File: config.mk
export PLATFORM = asap7
export DESIGN_NAME = booth_prod_accum
export DESIGN_NICKNAME = d
export VERILOG_FILES = /design/src/rtl/booth_prod_accum.sv
export SDC_FILE = /design/constraint.sdc
export NUM_CORES = 1
export LEC_CHECK = 0
export ABC_AREA = 1
export BUFFER_PORTS_ARGS = -buffer_cell BUFx2_ASAP7_75t_R
export CELL_PAD_IN_SITES_DETAIL_PLACEMENT = 1
export CELL_PAD_IN_SITES_GLOBAL_PLACEMENT = 2
export CORE_MARGIN = 1.5
export CORE_UTILIZATION = 34
export CORNER = TC
export DETAILED_ROUTE_END_ITERATION = 10
export GPL_TIMING_DRIVEN = 0
export PLACE_DENSITY_LB_ADDON = 0.1
export SETUP_SLACK_MARGIN = 2.0
export SYNTH_ARGS = -nofsm -noshare
export SYNTH_HDL_FRONTEND = slang
export SYNTH_SLANG_ARGS = --single-unit
File: constraint.sdc
# times in ps, capacitances in fF
create_clock -name clk -period 262 [get_ports clk]
set_clock_uncertainty 10 [all_clocks]
set_input_delay 26.2 -clock clk [delete_from_list [all_inputs] [get_ports clk]]
set_output_delay 26.2 -clock clk [all_outputs]
set_load 0.5 [all_outputs]
File: src/rtl/booth_prod_accum.sv
// booth_prod_accum: sums groups of N_TERMS signed 8-bit products from the
// Booth multiplier into one signed ACC_W-bit result. The result is presented
// on a registered, back-pressurable output.
// Optional feature: define SAT_ACC_EN for saturating adds and the ovf flag.
// Without it, the adds wrap modulo 2^ACC_W and ovf is tied to 0.
// Ports:
//   clk, n_rst          clock (rising edge), async active-low reset
//   clear               synchronous abort of the current group/result
//   in_valid/in_ready   product handshake; in_product is signed 8-bit
//   out_valid/out_ready result handshake; out_sum is signed ACC_W-bit
//   ovf                 saturation seen in the reported group
//   busy                group in progress or result pending
module booth_prod_accum #(
  parameter int unsigned N_TERMS = 4,
  parameter int unsigned ACC_W   = 10
) (
  input  logic             clk,
  input  logic             n_rst,
  input  logic             clear,
  input  logic             in_valid,
  output logic             in_ready,
  input  logic [7:0]       in_product,
  output logic             out_valid,
  input  logic             out_ready,
  output logic [ACC_W-1:0] out_sum,
  output logic             ovf,
  output logic             busy
);

  localparam int unsigned CNT_W = (N_TERMS > 1) ? $clog2(N_TERMS) : 1;
  localparam logic [CNT_W-1:0] LAST_CNT = CNT_W'(N_TERMS - 1);

  typedef enum logic [1:0] {IDLE, ACC, HOLD} state_t;

  state_t                  state, state_n;
  logic signed [ACC_W-1:0] acc, acc_n;
  logic signed [ACC_W-1:0] prod_ext;
  logic signed [ACC_W-1:0] add;
  logic [CNT_W-1:0]        cnt, cnt_n;
  logic [ACC_W-1:0]        out_sum_n;
  logic                    out_valid_n;

  assign prod_ext = ACC_W'($signed(in_product));

`ifdef SAT_ACC_EN
  logic                    sticky, sticky_n;
  logic                    ovf_n;
  logic                    sat_now;
  logic signed [ACC_W:0]   wide;

  // One guard bit; a disagreement between the top two bits means the
  // sum left the ACC_W range, and the guard bit gives its direction.
  assign wide    = (ACC_W+1)'(acc) + (ACC_W+1)'(prod_ext);
  assign sat_now = wide[ACC_W] ^ wide[ACC_W-1];
  assign add     = !sat_now    ? wide[ACC_W-1:0] :
                   wide[ACC_W] ? {1'b1, {(ACC_W-1){1'b0}}} :
                                 {1'b0, {(ACC_W-1){1'b1}}};
`else
  assign add = acc + prod_ext;
`endif

  // Handshake and status decode straight from the state register.
  assign in_ready = (state != HOLD);
  assign busy     = (state != IDLE);

  // State and datapath registers.
  always_ff @(posedge clk or negedge n_rst) begin
    if (!n_rst) begin
      state     <= IDLE;
      acc       <= '0;
      cnt       <= '0;
      out_sum   <= '0;
      out_valid <= 1'b0;
`ifdef SAT_ACC_EN
      sticky    <= 1'b0;
      ovf       <= 1'b0;
`endif
    end else begin
      state     <= state_n;
      acc       <= acc_n;
      cnt       <= cnt_n;
      out_sum   <= out_sum_n;
      out_valid <= out_valid_n;
`ifdef SAT_ACC_EN
      sticky    <= sticky_n;
      ovf       <= ovf_n;
`endif
    end
  end

`ifndef SAT_ACC_EN
  assign ovf = 1'b0;
`endif

  // Next-state and next-datapath logic; clear overrides everything.
  always_comb begin
    state_n     = state;
    acc_n       = acc;
    cnt_n       = cnt;
    out_sum_n   = out_sum;
    out_valid_n = out_valid;
`ifdef SAT_ACC_EN
    sticky_n    = sticky;
    ovf_n       = ovf;
`endif
    if (clear) begin
      state_n     = IDLE;
      acc_n       = '0;
      cnt_n       = '0;
      out_valid_n = 1'b0;
`ifdef SAT_ACC_EN
      sticky_n    = 1'b0;
      ovf_n       = 1'b0;
`endif
    end else begin
      case (state)
        IDLE, ACC: begin
          if (in_valid) begin
            if (cnt == LAST_CNT) begin
              out_sum_n   = add;
              out_valid_n = 1'b1;
              acc_n       = '0;
              cnt_n       = '0;
              state_n     = HOLD;
`ifdef SAT_ACC_EN
              ovf_n       = sticky | sat_now;
              sticky_n    = 1'b0;
`endif
            end else begin
              acc_n   = add;
              cnt_n   = cnt + CNT_W'(1);
              state_n = ACC;
`ifdef SAT_ACC_EN
              sticky_n = sticky | sat_now;
`endif
            end
          end
        end
        HOLD: begin
          if (out_ready) begin
            out_valid_n = 1'b0;
            state_n     = IDLE;
          end
        end
        default: state_n = IDLE;
      endcase
    end
  end

endmodule
==> impl_metrics.json, run 1 <==
{
  "run_status": "finished with violations",
  "failed_checks": "setup timing",
  "place_inst": 291,
  "number_of_hold_violations_in_the_final_report": 0,
  "floorplan.initialDensity": 0.346,
  "cts-root-to-sink-buffers": 2,
  "asyncSetResetFlopFracSynth": 1.00,
  "grt-ovfl-total": 0,
  "layout.cells.most_common_list": "BUFx2_ASAP7_75t_R (34), INVx1_ASAP7_75t_R (29), DFFASRHQNx1_ASAP7_75t_R (25), TIEHIx1_ASAP7_75t_R (25), NOR2x1_ASAP7_75t_R (16)",
  "global_route.usage.total": 0.0461,
  "worst-path-buf-inv": 3,
  "cp_cell_sequence": "INVx1 -> NAND2x1 -> INVx1 -> FAx1 -> INVx1 -> NAND2x1 -> AOI21x1 -> NAND2x1 -> NAND2x1 -> AOI21x1 -> OAI21x1 -> NAND2x2",
  "clkSinkCount": 25,
  "power.static_leakage_nw": 21.0,
  "post_synth_num_cell_types": 36,
  "tritoncts.num_buffers": 3,
  "clock_tree.htree_level_count": 1,
  "overall_die_area_um2": 132,
  "fillCellCount": 485,
  "power_density_nw_per_um2": 16900,
  "worstPathMaxFanout": 4,
  "insertedDiodeCount": 0,
  "timing_worst_setup_path_type": "register to register",
  "final-max-slew-violation-count": 0,
  "core.rowCount": 31,
  "die_height_um": 11.5,
  "vias": 1616,
  "core_area_um2": 71.0,
  "cp_most_frequent_cell": "NAND2x1_ASAP7_75t_R",
  "wl_m4_um": 29,
  "detail_route.drc_violations": 0,
  "multi_input_area_um2": 12.8,
  "cpLargestDelayFamily": "simple AND/OR/NAND/NOR gates",
  "cp_slowest_cell": "DFFASRHQNx1_ASAP7_75t_R",
  "timing.critical_path.to_type": "register",
  "fin_ws_ps": -30.8,
  "irDropWorstVdd_mv": 3.07,
  "chipWidth_um": 11.5,
  "place_congestion": 0.498,
  "grt_pass1_vias": 1699,
  "worst_ep_arrival_time_ps": 319,
  "synth_area_per_cell_um2": 0.137,
  "timing.hold.worst.class": "primary input to register",
  "wl_m2_um": 194,
  "detailedRoute.firstPassIterationCount": 2,
  "cp-start-kind": "register",
  "port_buffers": 25,
  "worst_ep_required_time_ps": 288,
  "post_route_cells_drive_above_1_share": 0.362,
  "detail_route.iter0.violations": 28,
  "route.final.wire_length_um": 486,
  "maxClockFrequency_mhz": 3420,
  "grt_setup_unrepaired": "true",
  "synth-seq-cells": 25,
  "drt.antenna.violating_nets": 0,
  "postSynth.topFlopCell": "DFFASRHQNx1_ASAP7_75t_R",
  "number_of_vias_per_cell_after_detailed_routing": 5.30,
  "finish.net_count": 258,
  "ys_seq_area_frac": 0.386,
  "stdcell_count": 305,
  "cts_root_buf": "BUFx2_ASAP7_75t_R",
  "grt_start_max_net_pins": 26,
  "hold_slack_ps": 1.92,
  "most_frequent_standard_cell_in_the_layout_excluding_fill_and_tap_cells": "BUFx2_ASAP7_75t_R",
  "min_period_ps": 293,
  "synth-warning-count": 1,
  "worst_pin_slew_ps": 121,
  "tritoncts_clock_tree": "built",
  "slew_headroom": 0.622,
  "area.sequential_um2": 9.48,
  "clock_latency_ps": 51,
  "syn-instance-count": 180,
  "utilization": 0.431,
  "areaGrowthSynthToFinish_pct": 24.3,
  "grt_pass1_wl_um": 812,
  "mappedNetlistArea_um2": 24.6,
  "timing.setup.tns_ps": -171,
  "m3_wire_len_um": 249,
  "dpl_ws_ps": -38.8,
  "final_report_setup_violation_count": 9,
  "cpPeakStageDelay_ps": 67,
  "period_share": 1.12,
  "drv_cap": 0,
  "wl_per_cell_um": 1.59,
  "ios": 27,
  "clock_edge_transition_at_the_registers_on_the_reported_setup_and_hold_paths_ps": 45,
  "place.detailed.hpwl_um": 380
}
## kinds of logic after synthesis
family	count (synthesis)	synth area share
fa+ha+maj	2	0.0136
compound gates	45	0.199
simple gates	51	0.213
xor+xnor	14	0.0937
buf+inv	41	0.0919
flops	25	0.386
other cells	2	0.00356
## registers in the layout, summed over array words and instances (netlist names)
| signal | count |
|---|---|
| state | 2 |
| out_sum | 10 |
| cnt | 2 |
| acc | 10 |
| out_valid | 1 |
## stage by stage
| step | power [mW] | area, µm² |
|---|---|---|
| after CTS | 0.523 | 30.6 |
| after global placement | 0.448 | 29.3 |
| final | 0.515 | 30.6 |
| after detailed placement | 0.451 | 29.3 |
| after global routing | 0.539 | 30.6 |
| after floorplan | 0.392 | 25.6 |
## final cells by class
cell class,count,share of cell area
multi-input cells,112,0.419
repair buffers,35,0.0864
clock buffers,4,0.0138
flip-flops and latches,25,0.310
well taps,62,0.0592
tie cells,26,0.0372
inverters,36,0.0577
plain buffers,5,0.0162
## timing repair
| item | in CTS | in global routing |
|---|---|---|
| setup endpoints to repair | 7 | 13 |
| resized for setup | 1 | 0 |
| pin swaps | 7 | 6 |
| endpoints found under the hold margin | 26 | 0 |
| setup buffers | 6 | 1 |
| hold buffers | 4 | 0 |
## worst register-to-register path, stage delays in order (launching register included)
cell and delay (ps):
DFFASRHQNx1_ASAP7_75t_R 67, INVx1_ASAP7_75t_R 15, NAND2x1_ASAP7_75t_R 16, INVx1_ASAP7_75t_R 15, FAx1_ASAP7_75t_R 22, INVx1_ASAP7_75t_R 18, NAND2x1_ASAP7_75t_R 17, AOI21x1_ASAP7_75t_R 20
NAND2x1_ASAP7_75t_R 18, NAND2x1_ASAP7_75t_R 11, AOI21x1_ASAP7_75t_R 18, OAI21x1_ASAP7_75t_R 17, NAND2x2_ASAP7_75t_R 13
## layer usage
| metal | GRT usage | part of all wire | vias up |
|---|---|---|---|
| M1 | - | - | 644 |
| M2 | 0.0975 | 0.40 | 905 |
| M3 | 0.0982 | 0.51 | 53 |
| M4 | 0.0149 | 0.060 | 14 |
| M5 | 0.0126 | 0.025 | 0 |
| M6 | 0 | 0 | 0 |
| M7 | 0 | 0 | - |
## cell usage after synthesis, types with 2 or more instances
library cell,instances,area share
AO22x2_ASAP7_75t_R,2,0.012
NOR2x1_ASAP7_75t_R,16,0.057
INVx2_ASAP7_75t_R,3,0.0071
NOR2x2_ASAP7_75t_R,4,0.024
NAND2x2_ASAP7_75t_R,4,0.024
BUFx2_ASAP7_75t_R,2,0.0059
OR2x2_ASAP7_75t_R,3,0.011
DFFASRHQNx1_ASAP7_75t_R,25,0.39
AND2x4_ASAP7_75t_R,2,0.012
XNOR2x2_ASAP7_75t_R,6,0.039
AO22x1_ASAP7_75t_R,4,0.021
AND2x2_ASAP7_75t_R,4,0.014
NAND2x1_ASAP7_75t_R,14,0.050
AOI21x1_ASAP7_75t_R,11,0.052
XOR2x2_ASAP7_75t_R,4,0.026
XNOR2x1_ASAP7_75t_R,3,0.021
OA21x2_ASAP7_75t_R,4,0.017
INVx4_ASAP7_75t_R,2,0.0071
INVx1_ASAP7_75t_R,29,0.052
AO21x1_ASAP7_75t_R,15,0.053
INVx3_ASAP7_75t_R,2,0.0059
OAI21x1_ASAP7_75t_R,7,0.033
## power by group
part           switching (mW)  leakage, nW  internal (mW)
Clock                  0.0359        0.512         0.0279
Combinational           0.135         16.3          0.132
Sequential             0.0292         4.11          0.155
Total                   0.200         21.0          0.315
## path summary, 6_finish.rpt
kind / depth (start not counted) / slack [ps] / start / to
hold / removal: 3 / 2 / in_valid / cnt[0]
min in group asynchronous: 3 / 3 / n_rst / out_sum[2]
setup reg to reg: 12 / -31 / acc[0] / acc[8]
setup / recovery: 12 / -31 / acc[0] / acc[8]
hold reg to reg: 1 / 55 / cnt[1] / cnt[1]
max in group asynchronous: 3 / 205 / n_rst / out_sum[5]
(Power assumes the default switching activity.)
==> run 2: changes to the inputs <==
Settings changed: CELL_PAD_IN_SITES_DETAIL_PLACEMENT 1 to not set, CELL_PAD_IN_SITES_GLOBAL_PLACEMENT 2 to not set, CORE_UTILIZATION 34 to 52, PLACE_DENSITY set to 0.78, PLACE_DENSITY_LB_ADDON 0.1 to not set.
==> run 2 against run 1 <==
The run still ends with setup timing unresolved. Setup slack worse by 0.96 ps. Largest cell class unchanged. Non-clock buffer count is 1 higher. Clock-buffer cell count unchanged.
==> impl_metrics.json, run 2 (same netlist as run 1, synthesis figures left out) <==
{
  "run_status": "finished with violations",
  "failed_checks": "setup timing",
  "final-max-slew-violation-count": 0,
  "layout.cells.most_common_list": "BUFx2_ASAP7_75t_R (34), INVx1_ASAP7_75t_R (29), DFFASRHQNx1_ASAP7_75t_R (25), TIEHIx1_ASAP7_75t_R (25), NOR2x1_ASAP7_75t_R (16)",
  "grt_pass1_vias": 1533,
  "worst_ep_required_time_ps": 286,
  "placement.cell_area_um2": 28.9,
  "finish.net_count": 259,
  "route.final.wire_length_um": 410,
  "power_frac_clock": 0.097,
  "grt_setup_unrepaired": "true",
  "cp-start-kind": "register",
  "area.sequential_um2": 9.48,
  "cpPeakStageDelay_ps": 68,
  "core_area_um2": 46.3,
  "core.rowCount": 25,
  "clock_tree.htree_level_count": 1,
  "cpLargestDelayFamily": "simple AND/OR/NAND/NOR gates",
  "fin_area_um2": 30.2,
  "final_report_setup_violation_count": 12,
  "share_comb_of_total_power": 0.535,
  "place.detailed.hpwl_um": 320,
  "areaGrowthSynthToFinish_pct": 22.8,
  "die_height_um": 9.88,
  "multi_input_area_um2": 12.8,
  "fin_ws_ps": -31.7,
  "detailedRoute.firstPassIterationCount": 3,
  "timing.critical_path.to_type": "register",
  "netSwitchingPower_mw": 0.197,
  "period_share": 1.12,
  "detail_route.drc_violations": 0,
  "top_registers": "acc (10), out_sum (10)",
  "tritoncts_clock_tree": "built",
  "worst-path-buf-inv": 3,
  "cts_root_buf": "BUFx2_ASAP7_75t_R",
  "irDropWorstVdd_mv": 2.99,
  "power_density_nw_per_um2": 16600,
  "wl_per_cell_um": 1.39,
  "ios": 27,
  "worstPathMaxFanout": 4,
  "total_power_mw": 0.502,
  "min_period_ps": 294,
  "number_of_vias_per_cell_after_detailed_routing": 5.53,
  "m3_wire_len_um": 204,
  "port_buffers": 25,
  "most_frequent_standard_cell_in_the_layout_excluding_fill_and_tap_cells": "BUFx2_ASAP7_75t_R",
  "cp_slowest_cell": "DFFASRHQNx1_ASAP7_75t_R",
  "drt.antenna.violating_nets": 0,
  "post_route_cells_drive_above_1_share": 0.365,
  "global_route.usage.total": 0.0536,
  "grt_start_max_net_pins": 26,
  "floorplan.initialDensity": 0.531,
  "timing.hold.worst.class": "primary input to register",
  "detail_route.iter0.violations": 29,
  "clkSinkCount": 25,
  "wl_m4_um": 30,
  "worst_ep_arrival_time_ps": 318,
  "drv_cap": 0,
  "power.static_leakage_nw": 21.0,
  "fillCellCount": 264,
  "worst_pin_slew_ps": 110,
  "timing_worst_setup_path_type": "register to register",
  "insertedDiodeCount": 0,
  "vias": 1626,
  "cp_cell_sequence": "INVx1 -> NAND2x1 -> INVx1 -> FAx1 -> INVx1 -> NAND2x1 -> AOI21x1 -> NAND2x1 -> NAND2x1 -> AOI21x1 -> OAI21x1 -> NAND2x2",
  "number_of_hold_violations_in_the_final_report": 0,
  "switching_share": 0.393,
  "cts-root-to-sink-buffers": 2,
  "chipWidth_um": 9.88,
  "cp_most_frequent_cell": "NAND2x1_ASAP7_75t_R",
  "clock_latency_ps": 51,
  "place_congestion": 0.499,
  "maxClockFrequency_mhz": 3400,
  "clock_edge_transition_at_the_registers_on_the_reported_setup_and_hold_paths_ps": 43,
  "utilization": 0.652,
  "internal_power_mw": 0.304,
  "seq_power_share": 0.367,
  "slew_headroom": 0.658,
  "grt_pass1_wl_um": 687,
  "overall_die_area_um2": 97.5,
  "tritoncts.num_buffers": 3,
  "wl_m2_um": 156,
  "grt-ovfl-total": 0
}
-- run 2: worst register-to-register path: stages, from the launching register on --
cell	delay [ps]
DFFASRHQNx1_ASAP7_75t_R	68
INVx1_ASAP7_75t_R	15
NAND2x1_ASAP7_75t_R	16
INVx1_ASAP7_75t_R	14
FAx1_ASAP7_75t_R	22
INVx1_ASAP7_75t_R	18
NAND2x1_ASAP7_75t_R	17
AOI21x1_ASAP7_75t_R	20
NAND2x1_ASAP7_75t_R	18
NAND2x1_ASAP7_75t_R	12
AOI21x1_ASAP7_75t_R	18
OAI21x1_ASAP7_75t_R	17
NAND2x2_ASAP7_75t_R	13
-- run 2: stage by stage --
| step | instances | setup TNS, ps | hold slack (ps) | setup WS [ps] |
|---|---|---|---|---|
| floorplan | 204 | -66.1 | -4.96 | -18.5 |
| detailed placement | 279 | -157 | 38.4 | -34.5 |
| CTS | 290 | -150 | 0.0783 | -28.2 |
| global placement | 279 | -131 | 37.7 | -30.5 |
| global route | 294 | -283 | 0.217 | -40.0 |
| finish | 294 | -192 | 2.98 | -31.7 |
-- run 2: final timing paths --
check,startpoint,endpoint,slack (ps),cells after the start
max,acc[0],acc[8],-32,12
min,clear,cnt[1],3,4
max reg2reg,acc[0],acc[8],-32,12
max in group asynchronous,n_rst,acc[8],207,3
min in group asynchronous,n_rst,acc[5],5,3
min reg2reg,cnt[1],cnt[1],56,1
-- run 2: repair_timing --
action	4_1_cts	5_1_grt
hold buffers	3	0
gates resized for setup	0	1
setup buffers	4	5
pin swaps	1	8
setup endpoints to repair	6	10
hold endpoints to repair	26	0
-- run 2: area by class of cell --
| class | count | share of cell area |
|---|---|---|
| plain buffers | 5 | 0.0164 |
| clock buffers | 4 | 0.00966 |
| inverters | 36 | 0.0585 |
| multi-input cells | 112 | 0.425 |
| flip-flops and latches | 25 | 0.314 |
| well taps | 50 | 0.0483 |
| tie cells | 26 | 0.0377 |
| repair buffers | 36 | 0.0908 |
-- run 2: per-layer routing --
metal,GRT usage,part of all wire
M2,0.115,0.38
M3,0.107,0.50
M7,0,0
M4,0.0189,0.073
M6,0,0
M5,0.0191,0.041
-- run 2: power groups by stage --
stage	clock network, mW	registers [mW]	logic, mW
final	0.0488	0.184	0.269
after global routing	0.0534	0.187	0.284
after CTS	0.0505	0.184	0.266
after detailed placement	0	0.188	0.260
after global placement	0	0.188	0.258
after floorplan	0	0.185	0.207
==> run 3: changes to the inputs <==
Settings changed: ABC_AREA 1 to not set, SKIP_CTS_REPAIR_TIMING set to 1.
==> run 3 against run 2 <==
The run still ends with setup timing unresolved. Sequential power down 23%. Critical path type unchanged. Hold slack better by 0.66 ps. Combinational power down 17%. Register-to-register slack worse by 29 ps. Routed wire length up 10%. Critical path depth down 3. Area after synthesis down 2.0%.
==> impl_metrics.json, run 3 <==
{
  "postSynth.topFlopCell": "DFFASRHQNx1_ASAP7_75t_R",
  "syn-instance-count": 174,
  "grt_start_max_net_pins": 26,
  "port_buffers": 23,
  "asyncSetResetFlopFracSynth": 1.00,
  "core_area_um2": 43.7,
  "grt-ovfl-total": 0,
  "synthDominantCellAreaShare": 0.393,
  "worst_pin_slew_ps": 112,
  "utilization": 0.695,
  "worst_ep_required_time_ps": 283,
  "cts-root-to-sink-buffers": 2,
  "cpLargestDelayFamily": "adder cells",
  "cpPeakStageDelay_ps": 70,
  "post_synth_num_cell_types": 32,
  "power_density_nw_per_um2": 14000,
  "clkSinkCount": 25,
  "layout.cells.most_common_list": "BUFx2_ASAP7_75t_R (37), INVx1_ASAP7_75t_R (28), DFFASRHQNx1_ASAP7_75t_R (25), TIEHIx1_ASAP7_75t_R (25)",
  "cp-start-kind": "register",
  "tritoncts_clock_tree": "built",
  "m2_use_gr": 0.124,
  "top_cell_types_by_occurrence_after_synthesis": "INVx1_ASAP7_75t_R (29), DFFASRHQNx1_ASAP7_75t_R (25), AO21x1_ASAP7_75t_R (14), XNOR2x2_ASAP7_75t_R (11), AND2x2_ASAP7_75t_R (10)",
  "period_share": 1.23,
  "global_route.usage.total": 0.0556,
  "global_route.usage.m4": 0.0162,
  "detail_route.drc_violations": 0,
  "worst_ep_arrival_time_ps": 343,
  "timing.setup.tns_ps": -444,
  "grt_pass1_wl_um": 715,
  "dpl_ws_ps": -74.6,
  "synth-seq-cells": 25,
  "final-max-slew-violation-count": 0,
  "placement.cell_area_um2": 28.2,
  "failed_checks": "setup timing",
  "drv_cap": 0,
  "synth_area_leaders": "DFFASRHQNx1_ASAP7_75t_R (39%), XNOR2x2_ASAP7_75t_R (7.3%), INVx1_ASAP7_75t_R (5.3%)",
  "detail_route.iter0.violations": 23,
  "timing.critical_path.to_type": "register",
  "clock_latency_ps": 52,
  "route.final.wire_length_um": 451,
  "cp_slowest_cell": "DFFASRHQNx1_ASAP7_75t_R",
  "grt_setup_unrepaired": "true",
  "worstPathMaxFanout": 3,
  "synth-warning-count": 1,
  "slew_headroom": 0.649,
  "die_height_um": 9.81,
  "number_of_vias_per_cell_after_detailed_routing": 6.19,
  "total_power_mw": 0.426,
  "ios": 27,
  "finish.net_count": 260,
  "mappedNetlistArea_um2": 24.1,
  "power.static_leakage_nw": 22.0,
  "chipWidth_um": 9.81,
  "insertedDiodeCount": 0,
  "grt_use_m3": 0.112,
  "wl_per_cell_um": 1.54,
  "wl_m2_um": 165,
  "post_route_cells_drive_above_1_share": 0.420,
  "overall_die_area_um2": 96.2,
  "synth_top_cell_by_area": "DFFASRHQNx1_ASAP7_75t_R",
  "top_registers": "acc (10), out_sum (10)",
  "vias": 1815,
  "wl_m4_um": 48,
  "min_period_ps": 322,
  "final_report_setup_violation_count": 16,
  "cts_root_buf": "BUFx2_ASAP7_75t_R",
  "maxClockFrequency_mhz": 3100,
  "m3_wire_len_um": 223,
  "post-synth-top-count-cell": "INVx1_ASAP7_75t_R",
  "grt_pass1_vias": 1611,
  "place.detailed.hpwl_um": 331,
  "timing.hold.worst.class": "primary input to asynchronous set/reset pin",
  "cp_most_frequent_cell": "MAJx2_ASAP7_75t_R",
  "clock_tree.htree_level_count": 1,
  "tritoncts.num_buffers": 3,
  "fin_ws_ps": -60.3,
  "areaGrowthSynthToFinish_pct": 26.1,
  "cp_cell_sequence": "INVx1 -> AND2x2 -> FAx1 -> MAJx2 -> MAJx2 -> OAI21x1 -> OA21x2 -> XNOR2x2 -> OAI22x1",
  "core.rowCount": 24,
  "timing_worst_setup_path_type": "register to register",
  "worst-path-buf-inv": 1,
  "place_congestion": 0.506,
  "top_usage_layer": "M2",
  "run_status": "finished with violations",
  "most_frequent_standard_cell_in_the_layout_excluding_fill_and_tap_cells": "BUFx2_ASAP7_75t_R",
  "fin_area_um2": 30.4,
  "detailedRoute.firstPassIterationCount": 2,
  "ys_seq_area_frac": 0.393,
  "synth_area_per_cell_um2": 0.139,
  "clock_edge_transition_at_the_registers_on_the_reported_setup_and_hold_paths_ps": 46,
  "irDropWorstVdd_mv": 3.34,
  "number_of_hold_violations_in_the_final_report": 0,
  "floorplan.initialDensity": 0.551,
  "drt.antenna.violating_nets": 0
}
==> run 3: cell families after synthesis <==
logic type / Yosys count / share of synthesized area
simple gates: 41 / 0.153
buf+inv: 37 / 0.0835
xor+xnor: 18 / 0.121
other cells: 2 / 0.00363
fa+ha+maj: 5 / 0.0302
compound gates: 46 / 0.215
flops: 25 / 0.393
==> run 3: worst register-to-register path, stage delays in order, from the launching register on <==
cell and delay, ps:
DFFASRHQNx1_ASAP7_75t_R 70, INVx1_ASAP7_75t_R 16, AND2x2_ASAP7_75t_R 23, FAx1_ASAP7_75t_R 21, MAJx2_ASAP7_75t_R 34, MAJx2_ASAP7_75t_R 32
OAI21x1_ASAP7_75t_R 17, OA21x2_ASAP7_75t_R 26, XNOR2x2_ASAP7_75t_R 38, OAI22x1_ASAP7_75t_R 15
==> run 3: path summary, 6_finish.rpt <==
check | slack, ps | start | depth (start not counted) | to
max | -60 | acc[0] | 9 | acc[8]
min | 4 | n_rst | 3 | out_sum[1]
max reg2reg | -60 | acc[0] | 9 | acc[8]
min reg2reg | 53 | out_sum[9] | 1 | out_sum[9]
max in group asynchronous | 206 | n_rst | 3 | out_sum[6]
min in group clk | 5 | in_valid | 3 | acc[8]
==> run 3: through the flow <==
step,std cells,hold WS (ps)
after floorplan,198,-4.96
after global placement,269,38.8
after detailed placement,269,38.5
after CTS,273,-25.4
after global routing,293,4.13
final,293,3.64
==> run 3: cell type report <==
class	instances	area [µm²]
plain buffers	8	0.816
tie cells	26	1.14
repair buffers	43	3.32
clock buffers	4	0.423
multi-input cells	110	12.5
fillers	252	13.3
well taps	48	1.40
flip-flops and latches	25	9.48
inverters	29	1.28
==> run 3: report_power, final <==
group          total, mW  internal [mW]  leakage (nW)  switching [mW]
logic              0.222          0.129          17.5          0.0933
registers          0.141          0.125          4.04          0.0164
clock network     0.0628         0.0279         0.512          0.0349
total              0.426          0.282          22.0           0.145
==> run 3: per-layer routing <==
| layer | up-vias | part of all wire |
|---|---|---|
| M5 | 0 | 0.029 |
| M1 | 684 | - |
| M2 | 988 | 0.37 |
| M6 | 0 | 0 |
| M7 | - | 0 |
| M4 | 19 | 0.11 |
| M3 | 124 | 0.49 |
